$ cat config.mk
export PLATFORM = ihp-sg13g2
export DESIGN_NAME = serial_adder_unit_flat
export DESIGN_NICKNAME = d
export VERILOG_FILES = /design/src/rtl/serial_adder_pkg.sv /design/src/rtl/serial_adder_if.sv /design/src/rtl/serial_adder_unit_fa_cell.sv /design/src/rtl/serial_adder_unit.sv /design/src/flat_wrapper.sv
export SDC_FILE = /design/constraint.sdc
export NUM_CORES = 1
export LEC_CHECK = 0
export BUFFER_PORTS_ARGS = -buffer_cell sg13g2_buf_1
export CAP_MARGIN = 15
export CORE_MARGIN = 20
export CORE_UTILIZATION = 30
export CTS_CLUSTER_DIAMETER = 120
export DETAILED_ROUTE_END_ITERATION = 16
export GPL_TIMING_DRIVEN = 0
export PLACE_DENSITY = 0.55
export SETUP_SLACK_MARGIN = 0.5
export SLEW_MARGIN = 20
export SYNTH_ARGS = -nofsm -noshare
export SYNTH_HDL_FRONTEND = slang
export SYNTH_SLANG_ARGS = --single-unit
$ cat constraint.sdc
create_clock -name clk -period 2.5 [get_ports clk]
set_clock_uncertainty 0.15 [all_clocks]
set_input_delay 0.25 -clock clk [delete_from_list [all_inputs] [get_ports clk]]
set_output_delay 0.25 -clock clk [all_outputs]
set_load 0.1 [all_outputs]
$ cat src/rtl/serial_adder_pkg.sv
// Shared definitions for the bit-serial adder/subtractor.
package serial_adder_pkg;

  typedef enum logic {
    ST_IDLE = 1'b0,
    ST_RUN  = 1'b1
  } state_e;

endpackage

$ cat src/rtl/serial_adder_if.sv
// Start/done handshake, operands and result flags of the serial adder.
interface serial_adder_if #(
  parameter int unsigned WIDTH = 8
);

  logic             start;
  logic             sub;
  logic [WIDTH-1:0] a;
  logic [WIDTH-1:0] b;
  logic             ready;
  logic             done;
  logic [WIDTH-1:0] sum;
  logic             cout;
  logic             ovf;

  modport master (
    output start, sub, a, b,
    input  ready, done, sum, cout, ovf
  );

  modport slave (
    input  start, sub, a, b,
    output ready, done, sum, cout, ovf
  );

endinterface

$ cat src/rtl/serial_adder_unit_fa_cell.sv
// Single-bit combinational full adder used as the serial datapath cell.
module fa_cell (
  input  logic a,
  input  logic b,
  input  logic cin,
  output logic s,
  output logic co
);

  assign s  = a ^ b ^ cin;
  assign co = (a & b) | (cin & (a ^ b));

endmodule

$ cat src/rtl/serial_adder_unit.sv
// Bit-serial adder/subtractor: LSB-first, one full-adder cell and a carry flop,
// WIDTH clocks per operation with a start/done handshake.
module serial_adder_unit
  import serial_adder_pkg::*;
#(
  parameter int unsigned WIDTH = 8
) (
  input  logic           clk,
  input  logic           rst_n,
  serial_adder_if.slave  bus
);

  localparam int unsigned CNT_W = $clog2(WIDTH) + 1;

  state_e           state_q;
  state_e           state_d;
  logic             accept_c;
  logic             last_c;

  logic [WIDTH-1:0] a_sh_q;
  logic [WIDTH-1:0] b_sh_q;
  logic [WIDTH-2:0] r_q;
  logic [CNT_W-1:0] cnt_q;
  logic             carry_q;

  logic             ready_q;
  logic             done_q;
  logic [WIDTH-1:0] sum_q;
  logic             cout_q;
  logic             ovf_q;

  logic             bit_c;
  logic             co_c;
  logic [WIDTH-1:0] r_next_c;

  fa_cell u_fa (
    .a   (a_sh_q[0]),
    .b   (b_sh_q[0]),
    .cin (carry_q),
    .s   (bit_c),
    .co  (co_c)
  );

  // Result bits enter at the MSB so the final shift leaves the sum aligned.
  assign r_next_c = {bit_c, r_q};

  always_ff @(posedge clk or negedge rst_n) begin
    if (!rst_n) state_q <= ST_IDLE;
    else        state_q <= state_d;
  end

  always_comb begin
    state_d  = state_q;
    accept_c = 1'b0;
    last_c   = 1'b0;
    case (state_q)
      ST_IDLE: begin
        if (bus.start) begin
          accept_c = 1'b1;
          state_d  = ST_RUN;
        end
      end
      ST_RUN: begin
        if (cnt_q == CNT_W'(WIDTH - 1)) begin
          last_c  = 1'b1;
          state_d = ST_IDLE;
        end
      end
      default: state_d = ST_IDLE;
    endcase
  end

  // Subtraction is a + ~b + 1, the +1 entering as the initial carry.
  always_ff @(posedge clk or negedge rst_n) begin
    if (!rst_n) begin
      a_sh_q  <= '0;
      b_sh_q  <= '0;
      r_q     <= '0;
      cnt_q   <= '0;
      carry_q <= 1'b0;
      ready_q <= 1'b1;
      done_q  <= 1'b0;
      sum_q   <= '0;
      cout_q  <= 1'b0;
      ovf_q   <= 1'b0;
    end else begin
      done_q <= 1'b0;
      if (accept_c) begin
        a_sh_q  <= bus.a;
        b_sh_q  <= bus.sub ? ~bus.b : bus.b;
        carry_q <= bus.sub;
        cnt_q   <= '0;
        ready_q <= 1'b0;
      end else if (state_q == ST_RUN) begin
        a_sh_q  <= a_sh_q >> 1;
        b_sh_q  <= b_sh_q >> 1;
        r_q     <= r_next_c[WIDTH-1:1];
        carry_q <= co_c;
        cnt_q   <= cnt_q + CNT_W'(1);
        if (last_c) begin
          // carry_q here is still the carry into the MSB.
          sum_q   <= r_next_c;
          cout_q  <= co_c;
          ovf_q   <= carry_q ^ co_c;
          done_q  <= 1'b1;
          ready_q <= 1'b1;
        end
      end
    end
  end

  assign bus.ready = ready_q;
  assign bus.done  = done_q;
  assign bus.sum   = sum_q;
  assign bus.cout  = cout_q;
  assign bus.ovf   = ovf_q;

endmodule
$ cat src/flat_wrapper.sv
// flat-port wrapper written by rule: the top's interface ports become plain ports
module serial_adder_unit_flat import serial_adder_pkg::*;
#(
  parameter int unsigned WIDTH = 8
)
  (clk, rst_n, bus_start, bus_sub, bus_a, bus_b, bus_ready, bus_done, bus_sum, bus_cout, bus_ovf);
  serial_adder_if #(.WIDTH(WIDTH)) bus_i ();
  input  logic clk;
  input  logic rst_n;
  input wire logic [$bits(bus_i.start)-1:0] bus_start;
  input wire logic [$bits(bus_i.sub)-1:0] bus_sub;
  input wire logic [$bits(bus_i.a)-1:0] bus_a;
  input wire logic [$bits(bus_i.b)-1:0] bus_b;
  output wire logic [$bits(bus_i.ready)-1:0] bus_ready;
  output wire logic [$bits(bus_i.done)-1:0] bus_done;
  output wire logic [$bits(bus_i.sum)-1:0] bus_sum;
  output wire logic [$bits(bus_i.cout)-1:0] bus_cout;
  output wire logic [$bits(bus_i.ovf)-1:0] bus_ovf;
  assign bus_i.start = bus_start;
  assign bus_i.sub = bus_sub;
  assign bus_i.a = bus_a;
  assign bus_i.b = bus_b;
  assign bus_ready = bus_i.ready;
  assign bus_done = bus_i.done;
  assign bus_sum = bus_i.sum;
  assign bus_cout = bus_i.cout;
  assign bus_ovf = bus_i.ovf;
  serial_adder_unit #(.WIDTH(WIDTH)) u_core (.clk(clk), .rst_n(rst_n), .bus(bus_i));
endmodule
## After elaboration in Yosys (flattened, before gate mapping)

Index checks and enable logic that the tools add are counted.

| storage, ports and cells | value |
|---|---|
| flip-flop bits (word level) | 41 |

| cells by class | value |
|---|---|
| mux-type cells | 21 |
| $add $sub $neg | 1 |
| reductions and logical operators | 5 |
| bitwise logic cells | 9 |
| equality and inequality tests | 1 |

Operator list:

| operator | count |
|---|---|
| $mux W8 | 5 |
| $mux W1 | 13 |
| $mux W4 | 2 |
| $not A8 Y8 | 1 |
| $add A4 B1 Y4 const B | 1 |
| $eq A4 B3 Y1 const B | 1 |
| $reduce_and A2 Y1 | 2 |
| $reduce_bool A2 Y1 | 2 |
| $reduce_and A3 Y1 | 1 |
| $xor A1 B1 Y1 | 3 |
| $and A1 B1 Y1 | 2 |
| $not A1 Y1 | 2 |
| $pmux W1 S2 | 1 |
| $or A1 B1 Y1 | 1 |

## Longest topological paths before layout

Gate-level depths: netlist of the first run.

| depth | value |
|---|---|
| depth after elaboration | 6 |
| depth in mapped cells | 5 |
| depth with buffers taken out | 3 |

## Modules after synthesis

Synthesis of the first run repeated with hierarchy kept, for this count alone.

| unflattened totals | value |
|---|---|
| cells, all modules | 161 |
| area, all modules | 3369.3 um^2 |

Modules (own cells, without submodules):

| module | area an instance (um^2) | times used | cells each |
|---|---|---|---|
| serial_adder_unit | 3316.7 | 1 | 156 |
| fa_cell | 52.6 | 1 | 5 |

## Least setup slack after synthesis of the first run

No wires, ideal clock.

| path | value |
|---|---|
| kind | register to register |
| start | reg u_core.cnt_q[0] |
| end | reg u_core.cout_q, in the netlist u_core.bus.cout |
| setup slack | 1414 ps |
| cell stages (with the launch flop) | 5 |
| arrival time | 810 ps |
| setup time | 126 ps |
| cell sequence | dfrbpq_1 > nand3_1 > nor3_2 > buf_8 > mux2_1 |

| on the way | value |
|---|---|
| word-level cells in the longest chain between the ends | 4 |

Ends and longest elaborated chain:

| element | RTL line | RTL |
|---|---|---|
| start: declaration | serial_adder_unit.sv:23 | `logic [CNT_W-1:0] cnt_q;` |
| start signal: assignment | serial_adder_unit.sv:99 | `cnt_q <= cnt_q + CNT_W'(1);` |
| $eq A4 B3 Y1 | serial_adder_unit.sv:64 | `if (cnt_q == CNT_W'(WIDTH - 1)) begin` |
| $mux W1 | serial_adder_unit.sv:64 |  |
| $mux W1 | serial_adder_unit.sv:56 | `case (state_q)` |
| $reduce_and A3 Y1 (no line) | - |  |
| end signal: assignment | serial_adder_unit.sv:103 | `cout_q <= co_c;` |
| end: declaration | serial_adder_unit.sv:29 | `logic cout_q;` |

Every way passes these cells.
A chain may end at the register's enable or synchronous reset.

## Worst setup path in the final report of the first run

| path | value |
|---|---|
| start | reg u_core.cnt_q[0] |
| end | reg u_core.sum_q[2], in the netlist u_core.bus.sum[2] |

| on the way | value |
|---|---|
| word-level cells in the longest chain between the ends | 4 |

Ends and longest elaborated chain:

| element | RTL line | RTL |
|---|---|---|
| $eq A4 B3 Y1 | serial_adder_unit.sv:64 |  |
| $mux W1 | serial_adder_unit.sv:64 |  |
| $mux W1 | serial_adder_unit.sv:56 |  |
| $reduce_and A3 Y1 (no line) | - |  |
| end signal: assignment | serial_adder_unit.sv:102 | `sum_q <= r_next_c;` |
| end: declaration | serial_adder_unit.sv:28 | `logic [WIDTH-1:0] sum_q;` |

Every way passes these cells.

==> results of run 1 <==
-- power groups by stage --
stage | Combinational [mW] | Clock [mW] | Sequential [mW]
6_report | 0.806 | 0.299 | 1.37
4_1_cts | 0.820 | 0.307 | 1.37
3_3_place_gp | 0.789 | 0 | 1.38
2_1_floorplan | 0.423 | 0 | 1.61
3_5_place_dp | 0.817 | 0 | 1.38
5_1_grt | 0.866 | 0.332 | 1.39
-- registers in the layout, indices dropped and copies added, names as in the netlist, 4 cells and up --
signal and flops:
u_core.bus.sum 8, u_core.cnt_q 4, u_core.a_sh_q 8, u_core.b_sh_q 8, u_core.r_q 7
-- cell type report --
class / instances / area (sq um) / area share
Sequential cell: 41 / 2010 / 0.520
Multi-Input combinational cell: 108 / 1260 / 0.326
Timing Repair Buffer: 45 / 327 / 0.0846
Clock buffer: 9 / 131 / 0.0338
Buffer: 9 / 83.5 / 0.0216
Clock inverter: 7 / 38.1 / 0.00987
Inverter: 3 / 16.3 / 0.00423
-- worst paths after layout --
path                                                   start                       endpoint  slack, ns  depth (start not counted)
min in group asynchronous                              rst_n      u_core.r_q[5]$_DFFE_PN0P_       0.23                          2
worst max register to register   u_core.cnt_q[0]$_DFFE_PN0P_  u_core.bus.sum[2]$_DFFE_PN0P_       1.05                          5
worst min-delay path                                bus_a[7]   u_core.a_sh_q[7]$_DFFE_PN0P_       0.04                          3
max in group asynchronous                              rst_n   u_core.b_sh_q[1]$_DFFE_PN0P_       1.67                          3
worst max-delay path             u_core.cnt_q[0]$_DFFE_PN0P_  u_core.bus.sum[2]$_DFFE_PN0P_       1.05                          5
worst min register to register  u_core.a_sh_q[2]$_DFFE_PN0P_   u_core.a_sh_q[1]$_DFFE_PN0P_       0.14                          2
-- placed cells by master (no fill, tap or decap), types with 2 or more instances in the layout --
master and instances:
sg13g2_buf_1 52, sg13g2_dfrbpq_1 41, sg13g2_mux2_1 22, sg13g2_a21oi_1 20, sg13g2_nor2_1 13, sg13g2_inv_1 10, sg13g2_nand2_1 10, sg13g2_o21ai_1 10
sg13g2_nor2b_1 9, sg13g2_xnor2_1 9, sg13g2_buf_4 9, sg13g2_mux2_2 4, sg13g2_a21o_1 3, sg13g2_nand3_1 2, sg13g2_nand2b_1 2
-- Yosys cell counts --
| library cell | n | area (sq um) |
|---|---|---|
| sg13g2_buf_1 | 7 | 50.8 |
| sg13g2_buf_2 | 1 | 9.07 |
| sg13g2_a21oi_1 | 20 | 181 |
| sg13g2_mux2_2 | 4 | 79.8 |
| sg13g2_xor2_1 | 1 | 14.5 |
| sg13g2_nand3b_1 | 1 | 12.7 |
| sg13g2_xnor2_1 | 9 | 131 |
| sg13g2_nand2b_1 | 2 | 18.1 |
| sg13g2_nand3_1 | 2 | 18.1 |
| sg13g2_buf_8 | 1 | 23.6 |
| sg13g2_nor3_2 | 1 | 16.3 |
| sg13g2_dfrbpq_1 | 41 | 2010 |
| sg13g2_nor2b_1 | 9 | 81.6 |
| sg13g2_nor2_1 | 13 | 94.3 |
| sg13g2_and2_1 | 1 | 9.07 |
| sg13g2_mux2_1 | 22 | 399 |
| sg13g2_nand2_1 | 10 | 72.6 |
| sg13g2_o21ai_1 | 10 | 90.7 |
| sg13g2_a21o_1 | 3 | 38.1 |
| sg13g2_inv_1 | 3 | 16.3 |
-- worst min-delay path, delay by kind of cell --
| kind | cells | cell delay [ns] |
|---|---|---|
| compound gates | 1 | 0.05 |
| buf+inv | 1 | 0.05 |
| simple gates | 1 | 0.04 |
-- per-layer routing --
metal / track usage / part of all wire
Metal5: 0 / 0
Metal4: 0 / 0.0025
Metal3: 0.0710 / 0.50
Metal2: 0.0816 / 0.50
-- kinds of logic (layout without fill, tap and decap cells) --
logic type	count (synthesis)	after routing
flops	41	41
simple gates	39	39
compound gates	33	33
mux	26	26
buf+inv	12	73
xor+xnor	10	10
-- through the flow --
step           std cells  setup slack [ns]  hold WS, ns  total power, mW  area (sq um)
2_1_floorplan        161              1.41        0.109             2.03          3370
3_3_place_gp         190             0.818        0.117             2.17          3580
3_5_place_dp         206              1.04        0.120             2.20          3690
4_1_cts              222              1.02       0.0299             2.50          3860
5_1_grt              222             0.948       0.0134             2.59          3860
6_report             222              1.05       0.0381             2.47          3860
==> tab_implementation.tex, run 1 <==
\begin{tabular}{lr}
\hline
Metric & Value \\
\hline
\multicolumn{2}{l}{\textbf{Timing}} \\
Post-Route Setup TNS & 0 ns \\
Setup repair after global routing missed its margin & false \\
Minimum period implied by the final worst setup slack & 1.45 ns \\
Slew Limit Headroom & 0.831 \\
\# setup viols final & 0 \\
Pins over their fanout limit & 0 \\
Total count of hold-check failures in the final report & 0 \\
Final Max Tran Viols & 0 \\
Top achievable clock speed & between 600 and 700 MHz \\
Worst-margin pin slew & about 0.42 ns \\
Share of the cycle needed by the critical path after routing & 0.579 \\
\multicolumn{2}{l}{\textbf{Global route}} \\
Vias in the first global route & between 1000 and 1500 \\
Number of antenna violations at the first check in global routing & 0 \\
Total global routing overflow & 0 \\
Maximum number of pins on one net before global-route repair & 9 \\
Global-route wire length before repair & $\sim$8.6 mm \\
GRT Util Overall & 0.0379 \\
\multicolumn{2}{l}{\textbf{Synth}} \\
Mean area per synthesized cell & $\sim$21 sq um \\
Fraction of the mapped netlist area in compound gates & 0.0922 \\
Net Count, Synth & 181 \\
Yosys cell types & 20 \\
Post-synthesis simple-gate area fraction & 0.0960 \\
Flip-flop and latch count after synthesis & 41 \\
Yosys warnings & 1 \\
Multiplexer share of the synthesized area & 0.142 \\
Post-synthesis share of cell area spent on xor and xnor gates & 0.0431 \\
Proportion of synthesized chip area in sequential cells & 0.597 \\
Mapped cell area & around 3400 sq um \\
Largest family of logic cells by synthesized area & multiplexers \\
Number of cells produced by synthesis & about 160 \\
\multicolumn{2}{l}{\textbf{Route}} \\
Metal4 wire length & 14 microns \\
Total detailed-routing wirelength & $\sim$5.6 mm \\
Sum of routed wire segments on Metal2 & roughly 2.8 mm \\
Routed wire length on Metal3 & roughly 2.8 mm \\
Count of nets left with antenna violations after detail routing & 0 \\
Routed vias & $\sim$1300 \\
Number of remaining DRC errors & 0 \\
Number of vias per cell & approximately 5.7 \\
Routed wirelength normalized by instance count & around 25 microns \\
Iteration-0 DRC Markers & a little over 60 \\
Number of iterations in the first detailed-routing pass & 3 \\
\multicolumn{2}{l}{\textbf{Hold path}} \\
Worst hold-check path type & in -> reg \\
\multicolumn{2}{l}{\textbf{Power}} \\
Static Leak & roughly 450 nW \\
Peak supply drop & between 6 and 7 mV \\
Combinational share of power & 0.326 \\
Power density over the cells & about 640 nW/um\^{}2 \\
Clock share of power & 0.121 \\
Internal Power & between 1.5 and 2 mW \\
Net Sw Power & between 0.7 and 0.8 mW \\
Fraction of power consumed by sequential logic & 0.553 \\
Switching portion of total power & 0.304 \\
\multicolumn{2}{l}{\textbf{Critical path}} \\
Kind of start point of the critical path & flop \\
Top cell family by delay on the critical path & simple AND/OR/NAND/NOR gates \\
Setup crit end kind & flop \\
Critical Path RT & about 2.5 ns \\
Worst-path maximum fanout & 8 \\
Count of buffering cells on the critical path with inverters included & 2 \\
CP arrival & between 1 and 1.5 ns \\
Ordered list of cells on the worst path & nand3\_1 -> nor3\_2 -> buf\_8 -> buf\_1 -> mux2\_1 \\
Kind of critical path & reg -> reg \\
Critical-path top delay cell & sg13g2\_nor3\_2 \\
Critical Path Max Stage Delay & between 0.2 and 0.25 ns \\
\multicolumn{2}{l}{\textbf{Clocking}} \\
Maximum clock insertion buffer count & 2 \\
Post\_cts resized & 0 \\
Clock latency of the later-clocked register in the worst-skew pair & roughly 0.23 ns \\
CTS Root Cell & sg13g2\_buf\_4 \\
Sink count of the clock tree & 41 \\
Clock buffer count from CTS & 9 \\
Setup repair bufs after CTS & 0 \\
Number of hold buffers added after cts & 0 \\
Reg clk slew, reported paths & 0.05 ns \\
CTS H-tree lvls & 3 \\
CTS tree & done \\
\multicolumn{2}{l}{\textbf{Run}} \\
Count of maximum capacitance violations & 0 \\
\multicolumn{2}{l}{\textbf{Finish}} \\
Signed area change from the synthesized netlist to the final layout & 14.7\% \\
Post-layout net count & $\sim$240 \\
Core occupancy in the finished layout & 0.358 \\
FILL cells & a little under 700 \\
Inserted Diodes & 0 \\
Fraction of layout instances using a drive strength above 1 & 0.0721 \\
\multicolumn{2}{l}{\textbf{Floorplan}} \\
X dimension of the die & 146 microns \\
Die outline area & between 20000 and 25000 sq um \\
Total core area & 10800 sq um \\
Height of the chip & 146 microns \\
Starting utilization of the core area & 0.312 \\
Placement row count & 27 \\
Tapcells inserted & 0 \\
Top-level port count & 32 \\
\multicolumn{2}{l}{\textbf{Placement}} \\
Number of port buffers & 29 \\
Placer's final routability congestion estimate & between 0.4 and 0.5 \\
Detail Placement HPWL & 4.19 mm \\
\multicolumn{2}{l}{\textbf{Outcome}} \\
Status & finished clean \\
\hline
\end{tabular}
Note: power is estimated with default switching activity, not from simulation.
==> run 2: changes to the inputs <==
- PLACE_DENSITY: 0.55 -> 0.57
- clock period: 2.5 -> 1.25 ns (I/O delays scaled with it)
==> tab_implementation.tex, run 2 (synthesized netlist as in run 1, its figures left out) <==
\begin{tabular}{lr}
\hline
Metric & Value \\
\hline
\multicolumn{2}{l}{\textbf{Outcome}} \\
Status & finished, violations left \\
Failing checks & negative hold slack \\
\multicolumn{2}{l}{\textbf{Timing}} \\
Slew Limit Headroom & 0.901 (+0.0708) \\
\# setup viols final & 0 (unchanged) \\
Total count of hold-check failures in the final report & 1 (+1) \\
Top achievable clock speed & 944 MHz (+37\%) \\
Minimum period implied by the final worst setup slack & 1.06 ns (-0.387 ns) \\
Share of the cycle needed by the critical path after routing & 0.848 (+0.269) \\
Hold WS & -0.00234 ns (-0.0404 ns) \\
Final Max Tran Viols & 0 (unchanged) \\
Worst-margin pin slew & 0.247 ns (-0.177 ns) \\
Setup repair after global routing missed its margin & true \\
Post-Route Setup TNS & 0 ns (unchanged) \\
Pins over their fanout limit & 0 (unchanged) \\
\multicolumn{2}{l}{\textbf{Critical path}} \\
Setup crit end kind & flop \\
FF-to-FF setup slack & 0.19 ns (-0.86 ns) \\
Kind of critical path & reg -> reg \\
Critical Path RT & 1.21 ns (-1.25 ns) \\
Critical-path top delay cell & sg13g2\_dfrbpq\_2 \\
Count of buffering cells on the critical path with inverters included & 2 (unchanged) \\
Startpoint of the most critical register-to-register path & u\_core.state\_q\$\_DFF\_PN0\_ \\
Critical register-to-register path endpoint & u\_core.bus.sum[1]\$\_DFFE\_PN0P\_ \\
Kind of start point of the critical path & flop \\
Ordered list of cells on the worst path & nand3\_1 -> nor3\_2 -> buf\_8 -> buf\_16 -> mux2\_1 \\
Critical Path Max Stage Delay & 0.19 ns (-0.05 ns) \\
Worst-path maximum fanout & 7 (-1) \\
Cells on worst reg2reg path & 5 (unchanged) \\
CP arrival & 1.02 ns (-0.39 ns) \\
Top cell family by delay on the critical path & simple AND/OR/NAND/NOR gates \\
\multicolumn{2}{l}{\textbf{Placement}} \\
Number of port buffers & 29 (unchanged) \\
Total cell area at the placement stage & 3790 sq um (+2.7\%) \\
Placer's final routability congestion estimate & 0.481 (-3.6\%) \\
Detail Placement HPWL & 4.21 mm (+0.46\%) \\
\multicolumn{2}{l}{\textbf{Finish}} \\
Signed area change from the synthesized netlist to the final layout & 46.8\% \\
Commonest non-fill, non-tap cell in the layout & sg13g2\_buf\_1 \\
Most frequent cells in the layout & 41 x sg13g2\_buf\_1, 25 x sg13g2\_dfrbpq\_1, 22 x sg13g2\_mux2\_1 \\
FILL cells & 613 (-12\%) \\
Inserted Diodes & 0 (unchanged) \\
Post-layout net count & 268 (+13\%) \\
Fraction of layout instances using a drive strength above 1 & 0.289 (+0.216) \\
Seq. cell area & 2040 sq um (+1.4\%) \\
Finished layout cell area & 4940 sq um (+28\%) \\
Area of the multi-input gates & 1280 sq um (+1.7\%) \\
\multicolumn{2}{l}{\textbf{Route}} \\
Routed wirelength normalized by instance count & 24.8 microns (-1.6\%) \\
Iteration-0 DRC Markers & 41 (-34\%) \\
Number of iterations in the first detailed-routing pass & 4 (+1) \\
Number of vias per cell & 5.40 (-4.6\%) \\
Routed vias & 1366 (+8.8\%) \\
Total detailed-routing wirelength & 6.28 mm (+12\%) \\
Count of nets left with antenna violations after detail routing & 0 (unchanged) \\
Number of remaining DRC errors & 0 (unchanged) \\
\multicolumn{2}{l}{\textbf{Floorplan}} \\
Top-level port count & 32 (unchanged) \\
X dimension of the die & 146 microns (unchanged) \\
Placement row count & 27 (unchanged) \\
Starting utilization of the core area & 0.312 (unchanged) \\
Tapcells inserted & 0 (unchanged) \\
Die outline area & 21300 sq um (unchanged) \\
Height of the chip & 146 microns (unchanged) \\
Total core area & 10800 sq um (unchanged) \\
\multicolumn{2}{l}{\textbf{Hold path}} \\
Worst Hold Endpoint & u\_core.b\_sh\_q[7]\$\_DFFE\_PN0P\_ \\
Worst hold-check path type & in -> reg \\
Startpoint of the most critical hold path & bus\_b[7] \\
Instance count along the most critical hold path & 4 (+1) \\
\multicolumn{2}{l}{\textbf{Clocking}} \\
CTS Root Cell & sg13g2\_buf\_4 \\
Maximum clock insertion buffer count & 2 (unchanged) \\
Reg clk slew, reported paths & 0.04 ns (about the same) \\
Clock buffer count from CTS & 9 (unchanged) \\
CTS tree & done \\
Sink count of the clock tree & 41 (unchanged) \\
Number of hold buffers added after cts & 8 (+8) \\
CTS H-tree lvls & 3 (unchanged) \\
Clock latency of the later-clocked register in the worst-skew pair & 0.23 ns (about the same) \\
\multicolumn{2}{l}{\textbf{Global route}} \\
Global-route wire length before repair & 9.49 mm (+9.8\%) \\
GRT Util Overall & 0.0410 (+0.00304) \\
Number of antenna violations at the first check in global routing & 0 (unchanged) \\
Total global routing overflow & 0 (unchanged) \\
Maximum number of pins on one net before global-route repair & 9 (unchanged) \\
Vias in the first global route & 1454 (+9.2\%) \\
\multicolumn{2}{l}{\textbf{Power}} \\
Peak supply drop & 8.17 mV (+22\%) \\
Power density over the cells & 1240 nW/um\^{}2 (+94\%) \\
Static Leak & 415 nW (-7.6\%) \\
\multicolumn{2}{l}{\textbf{Run}} \\
Count of maximum capacitance violations & 0 (unchanged) \\
\hline
\end{tabular}
[run 2: changes by cell type in the layout (fill, tap and decap cells not counted), sizes merged]
cell	previous run	this run
buf	63	86
dlygate4sd3	0	8
[run 2: timing repair]
item,CTS,global route
gates resized for setup,83,12
setup buffers,17,6
pin swaps,2,3
hold endpoints to repair,9,1
endpoints found under the setup margin,76,69
[run 2: routing by layer]
layer / part of all wire / GRT usage / wire length [microns] / vias to the layer above
Metal1: - / - / - / 759
Metal2: 0.56 / 0.0985 / 3530 / 598
Metal3: 0.43 / 0.0689 / 2710 / 9
Metal4: 0.0064 / 0 / 40 / 0
Metal5: 0 / 0 / 0 / -
[run 2: worst reg2reg max path: stages, from the launching register on]
cell and delay [ns]:
sg13g2_dfrbpq_2 0.19, sg13g2_nand3_1 0.12, sg13g2_nor3_2 0.14, sg13g2_buf_8 0.12, sg13g2_buf_16 0.07, sg13g2_mux2_1 0.15
[run 2: layout make-up]
type | count | share of cell area
inverter | 3 | 0.00477
sequential | 41 | 0.412
clock inverter | 7 | 0.00771
buffer | 9 | 0.0382
timing repair buffer | 76 | 0.252
clock buffer | 9 | 0.0264
multi-input combinational | 108 | 0.259
[run 2: how the worst max path moves through the flow]
stage,endpoint,start,depth (start not counted),slack (ns)
2_1_floorplan,u_core.bus.cout$_DFFE_PN0P_,u_core.cnt_q[1]$_DFFE_PN0P_,4,0.17
3_3_place_gp,u_core.bus.sum[7]$_DFFE_PN0P_,rst_n,1,-0.29
3_5_place_dp,u_core.bus.sum[1]$_DFFE_PN0P_,u_core.cnt_q[1]$_DFFE_PN0P_,5,-0.19
4_1_cts,u_core.bus.sum[1]$_DFFE_PN0P_,u_core.state_q$_DFF_PN0_,5,0.19
5_1_grt,u_core.bus.sum[5]$_DFFE_PN0P_,u_core.cnt_q[0]$_DFFE_PN0P_,4,0.14
6_report,u_core.bus.sum[1]$_DFFE_PN0P_,u_core.state_q$_DFF_PN0_,5,0.19
[run 2: through the flow]
| stage | std cells | utilization | power, mW | setup slack [ns] | hold slack, ns |
|---|---|---|---|---|---|
| floorplan | 161 | - | 4.14 | 0.173 | 0.0720 |
| global placement | 190 | 0.341 | 4.41 | -0.294 | 0.118 |
| detailed placement | 206 | 0.352 | 4.48 | -0.187 | 0.120 |
| CTS | 247 | 0.443 | 5.94 | 0.191 | -0.0159 |
| global route | 253 | 0.458 | 6.39 | 0.139 | -0.00296 |
| finish | 253 | 0.458 | 6.13 | 0.190 | -0.00234 |
[run 2: where the power goes]
group | internal [mW] | switching, mW
registers | 2.58 | 0.258
logic | 1.55 | 1.16
clock network | 0.281 | 0.305
==> run 3: changes to the inputs <==
- clock period: 1.25 -> 0.9 ns (I/O delays scaled with it)
==> tab_implementation.tex, run 3 (synthesized netlist as in run 1, its figures left out) <==
\begin{tabular}{lr}
\hline
Metric & Value \\
\hline
\multicolumn{2}{l}{\textbf{Outcome}} \\
Status & finished, violations left \\
Failing checks & negative hold slack, negative setup slack \\
\multicolumn{2}{l}{\textbf{Global route}} \\
Total global routing overflow & 0 (unchanged) \\
Maximum number of pins on one net before global-route repair & 9 (unchanged) \\
Number of antenna violations at the first check in global routing & 0 (unchanged) \\
Global-route wire length before repair & 9.71 mm (+2.3\%) \\
Vias in the first global route & 1456 (+0.14\%) \\
GRT Util Overall & 0.0421 (+0.00112) \\
\multicolumn{2}{l}{\textbf{Timing}} \\
Final Max Tran Viols & 0 (unchanged) \\
Minimum period implied by the final worst setup slack & 1.07 ns (+0.00560 ns) \\
Slew Limit Headroom & 0.902 (about the same) \\
Share of the cycle needed by the critical path after routing & 1.18 (+0.336) \\
\# setup viols final & 36 (+36) \\
Top achievable clock speed & 939 MHz (-0.53\%) \\
Setup repair after global routing missed its margin & true \\
Worst-margin pin slew & 0.246 ns (-0.00136 ns) \\
Pins over their fanout limit & 0 (unchanged) \\
Total count of hold-check failures in the final report & 12 (+11) \\
Hold WS & -0.121 ns (-0.119 ns) \\
Final worst setup slack & -0.165 ns (-0.356 ns) \\
\multicolumn{2}{l}{\textbf{Hold path}} \\
Worst hold-check path type & in -> reg \\
\multicolumn{2}{l}{\textbf{Clocking}} \\
CTS tree & done \\
Clock latency of the later-clocked register in the worst-skew pair & 0.23 ns (about the same) \\
Sink count of the clock tree & 41 (unchanged) \\
Reg clk slew, reported paths & 0.05 ns (about the same) \\
CTS Root Cell & sg13g2\_buf\_4 \\
Maximum clock insertion buffer count & 2 (unchanged) \\
CTS H-tree lvls & 3 (unchanged) \\
Clock buffer count from CTS & 9 (unchanged) \\
\multicolumn{2}{l}{\textbf{Floorplan}} \\
Height of the chip & 146 microns (unchanged) \\
Die outline area & 21300 sq um (unchanged) \\
Tapcells inserted & 0 (unchanged) \\
Total core area & 10800 sq um (unchanged) \\
Top-level port count & 32 (unchanged) \\
Placement row count & 27 (unchanged) \\
X dimension of the die & 146 microns (unchanged) \\
Starting utilization of the core area & 0.312 (unchanged) \\
\multicolumn{2}{l}{\textbf{Route}} \\
Routed wirelength normalized by instance count & 26.1 microns (+5.1\%) \\
Count of nets left with antenna violations after detail routing & 0 (unchanged) \\
Routed vias & 1377 (+0.81\%) \\
Iteration-0 DRC Markers & 57 (+39\%) \\
Number of vias per cell & 5.49 (+1.6\%) \\
Number of remaining DRC errors & 0 (unchanged) \\
Number of iterations in the first detailed-routing pass & 4 (unchanged) \\
Total detailed-routing wirelength & 6.55 mm (+4.3\%) \\
\multicolumn{2}{l}{\textbf{Power}} \\
Peak supply drop & 22.9 mV (+180\%) \\
Total design power & 9.23 mW (+51\%) \\
Static Leak & 396 nW (-4.5\%) \\
Power density over the cells & 1680 nW/um\^{}2 (+35\%) \\
\multicolumn{2}{l}{\textbf{Critical path}} \\
Kind of critical path & reg -> reg \\
Crit path capture & u\_core.bus.sum[4]\$\_DFFE\_PN0P\_ \\
Critical register-to-register path endpoint & u\_core.bus.sum[4]\$\_DFFE\_PN0P\_ \\
Critical Path RT & 0.86 ns (-0.35 ns) \\
FF-to-FF setup slack & -0.17 ns (-0.36 ns) \\
Startpoint of the most critical register-to-register path & u\_core.state\_q\$\_DFF\_PN0\_ \\
Kind of start point of the critical path & flop \\
Cells on worst reg2reg path & 5 (unchanged) \\
Critical path launch point & u\_core.state\_q\$\_DFF\_PN0\_ \\
Worst-path maximum fanout & 7 (unchanged) \\
Setup crit end kind & flop \\
CP arrival & 1.03 ns (about the same) \\
\multicolumn{2}{l}{\textbf{Placement}} \\
Detail Placement HPWL & 4.22 mm (about the same) \\
Number of port buffers & 29 (unchanged) \\
Placer's final routability congestion estimate & 0.481 (about the same) \\
Setup WS pre-CTS & -0.534 ns (-0.347 ns) \\
\multicolumn{2}{l}{\textbf{Finish}} \\
Inserted Diodes & 0 (unchanged) \\
Signed area change from the synthesized netlist to the final layout & 63.6\% \\
Commonest non-fill, non-tap cell in the layout & sg13g2\_buf\_1 \\
Fraction of layout instances using a drive strength above 1 & 0.359 (+0.0700) \\
Most frequent cells in the layout & 38 x sg13g2\_buf\_1, 31 x sg13g2\_buf\_16, 24 x sg13g2\_dfrbpq\_1 \\
Post-layout net count & 266 (-0.75\%) \\
\multicolumn{2}{l}{\textbf{Run}} \\
Count of maximum capacitance violations & 0 (unchanged) \\
\hline
\end{tabular}
-- run 3: cell count changes in the layout (fill, tap and decap cells not counted), moves of 2 or more --
cell and change:
sg13g2_buf_16 +18, sg13g2_dlygate4sd3_1 -8, sg13g2_buf_2 -4, sg13g2_buf_8 -4, sg13g2_nand2_1 -4, sg13g2_nand2_2 +4
sg13g2_buf_1 -3, sg13g2_nor2_1 -3, sg13g2_nor2_2 +3, sg13g2_inv_8 +2
-- run 3: worst max-delay path, cell delays in order, from the launching register on --
cell and delay [ns]:
sg13g2_dfrbpq_2 0.20, sg13g2_nand3_1 0.13, sg13g2_nor3_2 0.13, sg13g2_buf_8 0.11, sg13g2_buf_16 0.07, sg13g2_mux2_1 0.15
-- run 3: metal layers --
layer | global-route usage | wire, microns | share of wire
Metal4 | 0 | 102 | 0.016
Metal3 | 0.0697 | 2780 | 0.43
Metal5 | 0 | 0 | 0
Metal2 | 0.103 | 3660 | 0.56
-- run 3: area by class of cell --
cell class	instances	area (sq um)
fillers	565	5270
flip-flops and latches	41	2040
repair buffers	74	1710
multi-input cells	108	1300
plain buffers	9	240
clock buffers	9	131
inverters	3	41.7
clock inverters	7	38.1
-- run 3: metrics by stage --
step                TNS [ns]  instance area [sq um]  utilization  instances
floorplan              -1.68                   3480            -        161
global placement      -27.77                   3690        0.343        190
detailed placement    -14.17                   3810        0.354        206
CTS                    -2.73                   5030        0.466        240
global route           -3.90                   5500        0.511        251
finish                 -2.60                   5500        0.511        251
-- run 3: how the worst min path moves through the flow --
stage / endpoint / startpoint / cells past startpoint / slack [ns]
after floorplan: u_core.a_sh_q[0]$_DFFE_PN0P_ / rst_n / 0 / 0.04
after global placement: u_core.a_sh_q[7]$_DFFE_PN0P_ / bus_a[7] / 3 / 0.11
after detailed placement: u_core.a_sh_q[7]$_DFFE_PN0P_ / bus_a[7] / 3 / 0.12
after CTS: u_core.a_sh_q[7]$_DFFE_PN0P_ / bus_a[7] / 3 / -0.14
after global routing: u_core.a_sh_q[7]$_DFFE_PN0P_ / bus_a[7] / 3 / -0.13
final: u_core.a_sh_q[7]$_DFFE_PN0P_ / bus_a[7] / 3 / -0.12
-- run 3: where the power goes --
| part | internal [mW] | switching (mW) | total [mW] |
|---|---|---|---|
| sequential | 3.59 | 0.408 | 3.99 |
| combinational | 2.71 | 1.70 | 4.41 |
| clock | 0.391 | 0.436 | 0.827 |
| total | 6.68 | 2.54 | 9.23 |
-- run 3: repair_timing --
item,CTS,global route
setup buffers,18,11
gates resized for setup,107,34
endpoints found under the hold margin,13,12
setup endpoints to repair,93,61
pin swaps,2,7
